**src/rtl/pipe_push.sv**
```systemverilog
// rtl/pipe_push.sv - producer-side push adapter with 2-entry elastic buffer
//
// Converts an upstream valid/ready stream into a pipe push interface
// (data_i / valid_i / full). A main register feeds the pipe and a skid
// register absorbs one extra word so that in_ready is a pure decode of
// state and flush, never combinationally dependent on push_full.
//
// Ports:
//   clk, rst_n      clock, asynchronous active-low reset
//   flush           synchronous discard of all buffered entries
//   in_valid/in_data/in_ready     upstream stream
//   push_valid/push_data          to pipe valid_i / data_i
//   push_full       from pipe full; blocks a push while high
//   occupancy       buffered entries 0..2 (equals state encoding)
//   stall_cycles    cycles with a blocked push (PIPE_PUSH_STATS_EN)
//   push_count      completed pushes (PIPE_PUSH_STATS_EN)
//
// Optional feature macro: PIPE_PUSH_STATS_EN. When undefined the two
// statistics ports are tied to 0 and no counter flops exist.

module pipe_push #(
    parameter int DATA_SIZE = 32,
    parameter int STAT_W    = 16
) (
    input  logic                 clk,
    input  logic                 rst_n,
    input  logic                 flush,
    input  logic                 in_valid,
    input  logic [DATA_SIZE-1:0] in_data,
    output logic                 in_ready,
    output logic                 push_valid,
    output logic [DATA_SIZE-1:0] push_data,
    input  logic                 push_full,
    output logic [1:0]           occupancy,
    output logic [STAT_W-1:0]    stall_cycles,
    output logic [STAT_W-1:0]    push_count
);

    typedef enum logic [1:0] {
        EMPTY = 2'd0,
        HALF  = 2'd1,
        FULL  = 2'd2
    } state_t;

    state_t               state;
    state_t               state_nxt;
    logic [DATA_SIZE-1:0] main_q;
    logic [DATA_SIZE-1:0] skid_q;

    logic accept;
    logic drain;
    logic load_main;
    logic main_from_skid;
    logic load_skid;

    assign accept = in_valid & in_ready;
    assign drain  = push_valid & ~push_full;

    // State register
    always_ff @(posedge clk or negedge rst_n) begin
        if (!rst_n) begin
            state <= EMPTY;
        end else begin
            state <= state_nxt;
        end
    end

    // Next-state logic; flush wins over every other transition
    always_comb begin
        state_nxt = state;
        if (flush) begin
            state_nxt = EMPTY;
        end else begin
            case (state)
                EMPTY: if (accept) state_nxt = HALF;
                HALF: begin
                    if (accept && !drain)      state_nxt = FULL;
                    else if (!accept && drain) state_nxt = EMPTY;
                end
                FULL:  if (drain) state_nxt = HALF;
                default: state_nxt = EMPTY;
            endcase
        end
    end

    // Output / datapath-control decode
    always_comb begin
        in_ready       = (state != FULL) & ~flush;
        push_valid     = (state != EMPTY);
        load_main      = 1'b0;
        main_from_skid = 1'b0;
        load_skid      = 1'b0;
        case (state)
            EMPTY: load_main = accept;
            HALF: begin
                // Accept while draining replaces main directly; accept while
                // blocked parks the new word behind main in the skid slot.
                load_main = accept & drain;
                load_skid = accept & ~drain;
            end
            FULL: begin
                load_main      = drain & ~flush;
                main_from_skid = drain & ~flush;
            end
            default: ;
        endcase
    end

    // Main and skid data registers
    always_ff @(posedge clk or negedge rst_n) begin
        if (!rst_n) begin
            main_q <= '0;
            skid_q <= '0;
        end else begin
            if (load_main) begin
                main_q <= main_from_skid ? skid_q : in_data;
            end
            if (load_skid) begin
                skid_q <= in_data;
            end
        end
    end

    assign push_data = main_q;
    assign occupancy = state;

`ifdef PIPE_PUSH_STATS_EN
    logic [STAT_W-1:0] stall_q;
    logic [STAT_W-1:0] count_q;

    // Saturating counters, deliberately not cleared by flush
    always_ff @(posedge clk or negedge rst_n) begin
        if (!rst_n) begin
            stall_q <= '0;
            count_q <= '0;
        end else begin
            if (push_valid && push_full && !flush && (stall_q != '1)) begin
                stall_q <= stall_q + 1'b1;
            end
            if (drain && (count_q != '1)) begin
                count_q <= count_q + 1'b1;
            end
        end
    end

    assign stall_cycles = stall_q;
    assign push_count   = count_q;
`else
    assign stall_cycles = '0;
    assign push_count   = '0;
`endif

endmodule

```
**config.mk**
```make
export PLATFORM = asap7
export DESIGN_NAME = pipe_push
export DESIGN_NICKNAME = d
export VERILOG_FILES = /design/src/rtl/pipe_push.sv
export SDC_FILE = /design/constraint.sdc
export NUM_CORES = 1
export LEC_CHECK = 0
export CAP_MARGIN = 20
export CORE_MARGIN = 2
export CORE_UTILIZATION = 64
export CORNER = TC
export DETAILED_ROUTE_END_ITERATION = 12
export DONT_BUFFER_PORTS = 1
export HOLD_SLACK_MARGIN = 15.0
export MAX_ROUTING_LAYER = M5
export PLACE_DENSITY = 0.82
export SYNTH_ARGS = -nofsm -noshare
export SYNTH_HDL_FRONTEND = slang
export SYNTH_SLANG_ARGS = --single-unit
```
**constraint.sdc**
```tcl
# times in ps, capacitances in fF
create_clock -name clk -period 300 [get_ports clk]
set_input_delay 0 -clock clk [delete_from_list [all_inputs] [get_ports clk]]
set_output_delay 0 -clock clk [all_outputs]
set_load 2 [all_outputs]
```
# Yosys cells after proc, flatten, opt, wreduce, memory -nomap -nowiden
# Index checks and enable logic that the tools add are counted.
word_totals:
  reg_bits: 66
  in_bits: 37
  output_inout_bits: 68
  wordCells: 35
classes:
  eq_ne: 6
  mux: 10
  bitwise: 9
  reduce_logical: 7
ops:
  columns: ["cell", "count"]
  rows:
  - ["$mux 32", 1]
  - ["$mux 2", 5]
  - ["$and 1x1->1", 6]
  - ["$ne 3x3->1 const B", 2]
  - ["$pmux 2 s3", 1]
  - ["$ne 4x4->1 const B", 1]
  - ["$not 1->1", 3]
  - ["$pmux 1 s3", 1]
  - ["$reduce_and 3->1", 1]
  - ["$eq 2x1->1 const B", 1]
  - ["$eq 2x2->1 const B", 1]
  - ["$logic_and 1x1->1", 2]
  - ["$logic_not 1->1", 2]
  - ["$logic_not 2->1", 1]
  - ["$mux 1", 2]
  - ["$ne 2x2->1 const B", 1]
  - ["$reduce_bool 2->1", 1]

# Depth between registers and ports, before layout
# Gate-level depths: netlist (run 1).
depth:
  word_depth: 9
  depth_mapped: 7
  depth_no_buf: 4

# Worst setup path before layout (run 1)
# No wires, ideal clock.
synth_timing:
  path_type: "register -> register"
  from: "reg state[0], in the netlist occupancy[0]"
  to: "reg main_q[0], in the netlist push_data[0]"
  setup_time_ps: 18.8
  arrival_ps: 218.1
  required_ps: 281.2
  setup_slack_ps: 63.1
  path_stages_with_launch: 7
  period_less_slack_ps: 236.9
  path_cell_list: "DFFASRHQNx1 BUFx12f INVx5 OR3x2 AOI21x1 BUFx6f OA21x2"
synth_via:
  elab_chain_cells: 5
  elab_cells_between_ends: 13
  classes_between: "3 x eq/ne; 3 x mux; 5 x bitwise; 2 x reduce/logical"
synth_rtl:
  columns: ["item", "line", "source"]
  rows:
  - ["start: declaration", "45", "state_t state;"]
  - ["start signal: assignment", "64", "state <= state_nxt;"]
  - ["$ne 2x2->1 or $reduce_bool 2->1 (tied branches)", "88, 89", null]
  - ["$and 1x1->1, on equally long branches", "88, 57", null]
  - ["$and 1x1->1, on equally long branches", "56, 102, 103", null]
  - ["$and 1x1->1 or $mux 1 (tied branches)", "98, 93", null]
  - ["$pmux 1 s3 or $mux 32 (tied branches)", "93, 116", null]
  - ["end signal: assignment", "116", "main_q <= main_from_skid ? skid_q : in_data;"]
  - ["end: declaration", "47", "logic [DATA_SIZE-1:0] main_q;"]
# Parallel ways exist; a longest one is shown, timed or not.
# A chain may end at the register's enable or synchronous reset.

# Worst setup path in the final report (run 1)
layout_timing:
  from: "reg state[0], in the netlist occupancy[0]"
  to: "reg main_q[6], in the netlist push_data[6]"
# The elaborated chain is that of the path after synthesis.

==> flow_metrics.env, run 1 <==
export IMPL_fmaxAchievable_mhz=3352
export IMPL_finalWirelength_mm=1.544
export IMPL_critical_path_buf_inv_count=3
export IMPL_hpwl_um=874.4
export IMPL_die_h_um=13.80
export IMPL_grt_max_degree=68
export IMPL_clk_pin_slew_worst_paths_ps=33
export IMPL_dpl_instance_area_um2=62.64
export IMPL_dieWidth_um=13.80
export IMPL_gp_congestion=0.5821
export IMPL_crit_path_frequent_cell="BUFx2"
export IMPL_cts_tree="done"
export IMPL_maxSlewViolCount=0
export IMPL_io_pin_count=105
export IMPL_finalPower_mw=0.8064
export IMPL_insertion_delay_ps=66
export IMPL_setup_viol=0
export IMPL_r2r_cells=6
export IMPL_nFillCells=371
export IMPL_max_slew_margin_pct=34.59
export IMPL_fin_nets=704
export IMPL_rsz0062_at_grt="false"
export IMPL_p_leak_nw=50.30
export IMPL_syn_area_um2=61.53
export IMPL_drt_iter0_drc=202
export IMPL_cp_num_cells=6
export IMPL_critPathMaxStageDelay_ps=77
export IMPL_setup_tns_final_ps=0
export IMPL_drive_above_1_share_pct=45.09
export IMPL_timing_reg2reg_setup_slack_ps=2
export IMPL_skew_ps=6.943
export IMPL_peakVddDrop_mv=3.312
export IMPL_hold_viol_final=0
export IMPL_gr_total_overflow=0
export IMPL_numCtsBuffers=9
export IMPL_yosys_warnings=1
export IMPL_worst_path_dominant_cell_family="buffers and inverters"
export IMPL_synth_cells=421
export IMPL_required_ps=348
export IMPL_yosysUniqueCellTypes=27
export IMPL_period_minus_slack_ps=298.3
export IMPL_cp_start_kind="register"
export IMPL_reg2reg_from="occupancy[0]"
export IMPL_die_area_um2=190.6
export IMPL_design_area_um2=79.02
export IMPL_initial_core_util_pct=66.98
export IMPL_areaGrowthSynthToFinish_pct=28.44
export IMPL_hold_ws_ps=14.55
export IMPL_post_route_period_util_pct=99.45
export IMPL_clockRootBuffer="BUFx2"
export IMPL_p_per_area_nw_per_um2=10200
export IMPL_dr_pass1_iters=4
export IMPL_placement_rows=35
export IMPL_status="complete, no violations"
export IMPL_dr_wl_m3_um=749
export IMPL_syn_avg_cell_area_um2=0.1461
export IMPL_crit_arrival_ps=346
export IMPL_ys_seq_area_share_pct=40.66
export IMPL_wl_m4_um=235
export IMPL_cp_end_kind="register"
export IMPL_clock_path_buffers=2
export IMPL_ant_nets=0
export IMPL_core_um2=91.85
export IMPL_wirelength_m2_um=472
export IMPL_reg2reg_to="push_data[6]"
export IMPL_drv_cap=0
export IMPL_hold_end="in_ready"
export IMPL_io_buffers=0
export IMPL_final_common_cell="BUFx2"
export IMPL_min_path_type="input pin to output pin"
export IMPL_worstHoldStart="flush"
export IMPL_clock_sinks=66
export IMPL_slowest_stage="DFFASRHQNx1"
export IMPL_synth_seq_cells=66
export IMPL_first_global_vias=4241
export IMPL_grtUsageTotal_pct=11.04
export IMPL_h_tree_depth=3
export IMPL_worstHoldPathCells=1
export IMPL_grt_first_pass_wirelength_mm=2.124
export IMPL_drc=0
export IMPL_vias=5045
export IMPL_worst_slew_pin_transition_ps=209.3
export IMPL_cp_max_fo=36
export IMPL_wl_per_cell_um=2.081
export IMPL_crit_chain="BUFx4 -> AO31x2 -> BUFx2 -> AO221x1 -> OA21x2 -> BUFx2"
export IMPL_antenna_cells=0
export IMPL_timing_worst_setup_path_type="register to register"
export IMPL_layout_common_cells="205 x BUFx2, 66 x INVx1, 66 x DFFASRHQNx1, 66 x TIEHIx1, 35 x NOR2x1"
export IMPL_via_per_inst=6.799
area by class of cell:
class / count / area (µm²) / area share, %
Multi-Input combinational cell: 209 / 26.54 / 33.58
Tap cell: 70 / 2.041 / 2.583
Inverter: 68 / 3.062 / 3.875
Tie cell: 98 / 4.287 / 5.424
Sequential cell: 66 / 25.02 / 31.66
Timing Repair Buffer: 215 / 16.46 / 20.83
Clock inverter: 3 / 0.2333 / 0.2952
Clock buffer: 13 / 1.385 / 1.753
cell families after synthesis:
logic type	Yosys count	share of synthesized area (%)
buffers and inverters	144	16.07
flip-flops	66	40.66
AO/OA/AOI/OAI	134	30.59
other	2	0.1422
AND/OR/NAND/NOR	75	12.54
repair_timing:
action                     in CTS  in global routing
setup buffers                   0                  1
setup endpoints to repair       0                  7
hold endpoints to repair      132                 50
hold buffers                  110                 88
stage by stage:
stage / instances / setup slack, ps / utilization, %
6_report: 742 / 1.665 / 86.03
5_1_grt: 742 / 0.6406 / 86.03
4_1_cts: 653 / 5.840 / 78.90
3_5_place_dp: 527 / 28.45 / 68.19
3_3_place_gp: 527 / 32.07 / 68.19
2_1_floorplan: 517 / 63.06 / -
flip-flops by register name, summed over array words and instances, names as in the netlist:
signal	count
occupancy	2
push_data	32
skid_q	32
routing by layer:
layer | vias up | share of wire (%) | global-route usage, %
M2 | 2645 | 31 | 17.14
M7 | - | 0 | -
M3 | 474 | 49 | 16.64
M1 | 1846 | - | -
M6 | 0 | 0 | -
M4 | 80 | 15 | 4.448
M5 | 0 | 5.6 | 3.424
power breakdown:
group / internal (mW) / switching, mW
clock: 0.0814 / 0.0976
combinational: 0.135 / 0.139
sequential: 0.315 / 0.0380
worst max-delay path by stage:
stage | slack (ps) | end | start
CTS | 6 | push_data[7] | occupancy[1]
global placement | 32 | push_data[31] | occupancy[1]
finish | 2 | push_data[6] | occupancy[0]
detailed placement | 28 | push_data[26] | occupancy[1]
floorplan | 63 | push_data[0] | occupancy[0]
global route | 0.6 | push_data[6] | occupancy[1]
cell usage after synthesis (all sizes together):
| cell type | n | area, µm² |
|---|---|---|
| OR5 | 32 | 3.732 |
| AND2 | 1 | 0.08748 |
| DFFASRHQN | 66 | 25.02 |
| OA211 | 1 | 0.1166 |
| BUF | 76 | 6.823 |
| AOI21 | 2 | 0.2333 |
| AO31 | 32 | 7.465 |
| OR3 | 2 | 0.1895 |
| AO21 | 35 | 3.076 |
| TIEHI | 1 | 0.04374 |
| NOR2 | 35 | 3.062 |
| TIELO | 1 | 0.04374 |
| OR2 | 1 | 0.08748 |
| OA21 | 32 | 3.266 |
| AO221 | 32 | 4.666 |
| INV | 68 | 3.062 |
| NAND2 | 3 | 0.2624 |
| AND5 | 1 | 0.2916 |
worst register-to-register path: cells and delay by family, from the launching register on:
kind / cells / stage delay (ps)
compound gates: 3 / 97
buf+inv: 3 / 109
flops: 1 / 77
(Power assumes the default switching activity.)
==> inputs of run 2 (changes only) <==
--- a/config.mk
+++ b/config.mk
@@ -14,6 +14,7 @@
 export HOLD_SLACK_MARGIN = 15.0
 export MAX_ROUTING_LAYER = M5
 export PLACE_DENSITY = 0.82
+export SETUP_SLACK_MARGIN = 2.0
 export SYNTH_ARGS = -nofsm -noshare
 export SYNTH_HDL_FRONTEND = slang
 export SYNTH_SLANG_ARGS = --single-unit
==> flow_metrics.env, run 2 (synthesis gave the netlist of run 1 again) <==
export IMPL_placement_rows=35
export IMPL_timing_worst_setup_path_type="register to register"
export IMPL_die_area_um2=190.6
export IMPL_die_h_um=13.80
export IMPL_numCtsBuffers=9
export IMPL_fmaxAchievable_mhz=3433
export IMPL_layout_common_cells="206 x BUFx2, 66 x INVx1, 66 x DFFASRHQNx1, 66 x TIEHIx1, 35 x NOR2x1"
export IMPL_design_area_um2=79.10
export IMPL_rsz0062_at_grt="false"
export IMPL_slowest_stage="DFFASRHQNx1"
export IMPL_required_ps=353
export IMPL_antenna_cells=0
export IMPL_clk_pin_slew_worst_paths_ps=34
export IMPL_drc=0
export IMPL_status="complete, no violations"
export IMPL_post_route_period_util_pct=97.09
export IMPL_clockRootBuffer="BUFx2"
export IMPL_io_pin_count=105
export IMPL_wl_per_cell_um=2.078
export IMPL_via_per_inst=6.808
export IMPL_max_slew_margin_pct=36.31
export IMPL_core_um2=91.85
export IMPL_crit_chain="BUFx4 -> OR3x1 -> AO21x1 -> AOI21x1 -> BUFx2 -> BUFx2"
export IMPL_p_leak_nw=50.36
export IMPL_crit_arrival_ps=344
export IMPL_gp_congestion=0.5821
export IMPL_p_per_area_nw_per_um2=10160
export IMPL_dr_pass1_iters=4
export IMPL_ant_nets=0
export IMPL_min_path_type="input pin to output pin"
export IMPL_cts_tree="done"
export IMPL_io_buffers=0
export IMPL_grtUsageTotal_pct=11.01
export IMPL_setup_viol=0
export IMPL_hold_viol_final=0
export IMPL_initial_core_util_pct=66.98
export IMPL_vias=5058
export IMPL_crit_path_frequent_cell="BUFx2"
export IMPL_hpwl_um=874.4
export IMPL_drv_cap=0
export IMPL_worst_slew_pin_transition_ps=203.8
export IMPL_finalWirelength_mm=1.544
export IMPL_dieWidth_um=13.80
export IMPL_grt_max_degree=68
export IMPL_drt_iter0_drc=193
export IMPL_grt_first_pass_wirelength_mm=2.115
export IMPL_skew_ps=5.777
export IMPL_fin_nets=705
export IMPL_areaGrowthSynthToFinish_pct=28.55
export IMPL_peakVddDrop_mv=3.394
export IMPL_period_minus_slack_ps=291.3
export IMPL_setup_tns_final_ps=0
export IMPL_finalPower_mw=0.8033
export IMPL_final_common_cell="BUFx2"
export IMPL_gr_total_overflow=0
export IMPL_first_global_vias=4220
export IMPL_nFillCells=367
export IMPL_drive_above_1_share_pct=45.17
export IMPL_cp_end_kind="register"
export IMPL_cp_start_kind="register"
export IMPL_insertion_delay_ps=65
export IMPL_dpl_instance_area_um2=62.64
export IMPL_h_tree_depth=3
export IMPL_hold_ws_ps=14.87
export IMPL_maxSlewViolCount=0
export IMPL_cp_max_fo=36
export IMPL_clock_path_buffers=2
export IMPL_clock_sinks=66
export IMPL_critPathMaxStageDelay_ps=79
## run 2: cell count changes in the layout (fill, tap and decap cells not counted)
| cell | delta |
|---|---|
| BUFx2 | +1 |
## run 2: worst paths after layout
path / startpoint / end / slack, ps / cells after the start
worst max register to register: occupancy[0] / occupancy[0] / 9 / 6
max in group asynchronous: rst_n / push_data[28] / 237 / 6
worst max-delay path: occupancy[0] / occupancy[0] / 9 / 6
worst min-delay path: flush / in_ready / 15 / 1
min in group asynchronous: rst_n / push_data[14] / 26 / 6
worst min register to register: skid_q[10] / skid_q[10] / 76 / 2
## run 2: critical path, delay by kind of cell (launching register included)
family | cells | cell delay, ps
AOI/OAI and AO/OA | 2 | 36
buffers and inverters | 3 | 114
and+or+nand+nor | 1 | 44
DFF | 1 | 79
## run 2: stage by stage
| stage | setup WS [ps] | std cells | util, % |
|---|---|---|---|
| after detailed placement | 28.45 | 527 | 68.19 |
| after CTS | 6.036 | 652 | 78.83 |
| final | 8.725 | 743 | 86.11 |
| after global placement | 32.07 | 527 | 68.19 |
| after global routing | 2.563 | 743 | 86.11 |
| after floorplan | 63.06 | 517 | - |
## run 2: power breakdown
| group | internal [mW] | switching [mW] |
|---|---|---|
| logic | 0.133 | 0.140 |
| clock network | 0.0814 | 0.0960 |
| registers | 0.315 | 0.0386 |
| total | 0.529 | 0.274 |
## run 2: cell type report
type,count,area (µm²),share of cell area (%)
inverters,68,3.062,3.871
tie cells,98,4.287,5.419
clock buffers,13,1.385,1.751
multi-input cells,209,26.54,33.55
repair buffers,216,16.53,20.90
clock inverters,3,0.2333,0.2949
flip-flops and latches,66,25.02,31.63
well taps,70,2.041,2.581
## run 2: layer usage
metal / routed length, µm / up-vias / GRT usage, %
M7: 0 / - / -
M3: 762 / 454 / 16.33
M2: 466 / 2687 / 17.22
M4: 232 / 69 / 4.468
M6: 0 / 0 / -
M1: - / 1848 / -
M5: 84 / 0 / 3.612
## run 2: repair_timing
item,CTS,global route
hold buffers,109,90
setup buffers,0,1
hold endpoints to repair,132,53
setup endpoints to repair,0,4
==> inputs of run 3 (changes only) <==
--- a/config.mk
+++ b/config.mk
@@ -5,8 +5,9 @@
 export SDC_FILE = /design/constraint.sdc
 export NUM_CORES = 1
 export LEC_CHECK = 0
+export ABC_CLOCK_PERIOD_IN_PS = 300
 export CAP_MARGIN = 20
-export CORE_MARGIN = 2
+export CORE_MARGIN = 1.5
 export CORE_UTILIZATION = 64
 export CORNER = TC
 export DETAILED_ROUTE_END_ITERATION = 12
==> flow_metrics.env, run 3 (synthesis gave the netlist of run 1 again) <==
export IMPL_status="complete, no violations"
export IMPL_wl_per_cell_um=1.937
export IMPL_crit_chain="INVx5 -> AO21x1 -> BUFx3 -> AO221x1 -> OA21x2"
export IMPL_antenna_cells=0
export IMPL_fin_nets=679
export IMPL_io_buffers=0
export IMPL_design_area_um2=77.17
export IMPL_setup_tns_final_ps=0
export IMPL_gp_congestion=0.5502
export IMPL_critPathMaxStageDelay_ps=82
export IMPL_p_sw_mw=0.2596
export IMPL_final_common_cell="BUFx2"
export IMPL_finalPower_mw=0.7933
export IMPL_via_per_inst=6.794
export IMPL_nFillCells=380
export IMPL_drive_above_1_share_pct=42.97
export IMPL_hpwl_um=806.7
export IMPL_ff_latch_area_um2=25.02
export IMPL_p_leak_nw=48.28
export IMPL_die_area_um2=163.9
export IMPL_clock_sinks=66
export IMPL_grtUsageTotal_pct=12.39
export IMPL_crit_arrival_ps=332
export IMPL_gr_total_overflow=0
export IMPL_internal_power_mw=0.5336
export IMPL_core_um2=92.36
export IMPL_seq_power_share_pct=44.3
export IMPL_drv_cap=0
export IMPL_dr_pass1_iters=5
export IMPL_ant_nets=0
export IMPL_h_tree_depth=3
export IMPL_clockRootBuffer="BUFx2"
export IMPL_rsz0062_at_grt="false"
export IMPL_slowest_stage="DFFASRHQNx1"
export IMPL_netSwitchingFraction_pct=32.73
export IMPL_wl_m4_um=172
export IMPL_worst_slew_pin_transition_ps=228.6
export IMPL_placement_rows=35
export IMPL_initial_core_util_pct=66.61
export IMPL_grt_first_pass_wirelength_mm=2.059
export IMPL_required_ps=345
export IMPL_dr_wl_m3_um=720
export IMPL_period_minus_slack_ps=286.9
export IMPL_dpl_instance_area_um2=62.43
export IMPL_die_h_um=12.80
export IMPL_maxSlewViolCount=0
export IMPL_finalWirelength_mm=1.389
export IMPL_numCtsBuffers=9
export IMPL_p_per_area_nw_per_um2=10280
export IMPL_wirelength_m2_um=429
export IMPL_grt_max_degree=68
export IMPL_vias=4871
export IMPL_peakVddDrop_mv=3.955
export IMPL_setup_viol=0
export IMPL_insertion_delay_ps=63
export IMPL_drt_iter0_drc=157
export IMPL_clkPwrFrac_pct=23.7
export IMPL_clock_path_buffers=2
export IMPL_cp_max_fo=22
export IMPL_max_slew_margin_pct=28.57
export IMPL_layout_common_cells="183 x BUFx2, 66 x INVx1, 66 x DFFASRHQNx1, 66 x TIEHIx1, 35 x NOR2x1"
export IMPL_min_path_type="input pin to output pin"
export IMPL_multi_input_area_um2=26.54
export IMPL_pwr_share_comb_pct=32.0
export IMPL_timing_worst_setup_path_type="register to register"
export IMPL_dieWidth_um=12.80
export IMPL_post_route_period_util_pct=95.62
export IMPL_fin_util_pct=83.55
export IMPL_cts_tree="done"
export IMPL_drc=0
export IMPL_areaGrowthSynthToFinish_pct=25.43
export IMPL_clk_pin_slew_worst_paths_ps=32
export IMPL_first_global_vias=4283
export IMPL_fmaxAchievable_mhz=3486
export IMPL_skew_ps=5.540
export IMPL_cp_end_kind="register"
export IMPL_cp_start_kind="register"
export IMPL_hold_viol_final=0
export IMPL_io_pin_count=105
## run 3: cell types whose count changed in the layout (fill, tap and decap cells not counted)
cell	previous run	this run
BUFx2	206	183
BUFx6f	1	3
INVx3	3	1
BUFx10	3	2
BUFx4	1	0
INVx4	1	0
## run 3: layer usage
layer	vias up	track usage [%]	share of wire (%)
M1	1796	-	-
M2	2618	19.73	31
M3	384	20.41	52
M4	73	2.539	12
M5	0	3.531	4.8
M6	0	-	0
M7	-	-	0
## run 3: layout make-up
cell class | instances | area share, %
Clock buffer | 16 | 2.248
Inverter | 68 | 3.968
Multi-Input combinational cell | 209 | 34.39
Sequential cell | 66 | 32.42
Tap cell | 70 | 2.645
Tie cell | 98 | 5.555
Timing Repair Buffer | 190 | 18.78
## run 3: final timing paths
kind / cells after the start / slack (ps) / to / startpoint
min in group asynchronous: 6 / 20 / skid_q[30] / rst_n
worst max register to register: 5 / 13 / push_data[31] / occupancy[0]
max in group asynchronous: 6 / 229 / skid_q[13] / rst_n
worst max-delay path: 5 / 13 / push_data[31] / occupancy[0]
worst min-delay path: 1 / 16 / in_ready / flush
worst min register to register: 2 / 76 / skid_q[18] / skid_q[18]
## run 3: power by group through the flow
stage	clock [mW]	combinational, mW	sequential [mW]
2_1_floorplan	0	0.197	0.354
6_report	0.188	0.254	0.352
4_1_cts	0.187	0.236	0.351
5_1_grt	0.196	0.267	0.355
3_5_place_dp	0	0.194	0.358
3_3_place_gp	0	0.191	0.357
## run 3: critical path: cells and delay by family, from the launching register on
kind                   cells  cell delay (ps)
buffers and inverters      2               73
AO/OA/AOI/OAI              3              111
flip-flops                 1               82
## run 3: stage by stage
step | hold WS (ps) | cells | setup slack, ps
after CTS | -14.06 | 653 | 8.855
after detailed placement | -19.78 | 526 | 30.40
final | 15.60 | 717 | 13.13
after floorplan | -21.16 | 517 | 63.06
after global routing | 15.98 | 717 | 2.577
after global placement | -19.33 | 526 | 34.48
## run 3: timing repair
action	4_1_cts	5_1_grt
hold buffers	111	63
setup buffers	0	1
endpoints found under the setup margin	0	2
endpoints found under the hold margin	132	35
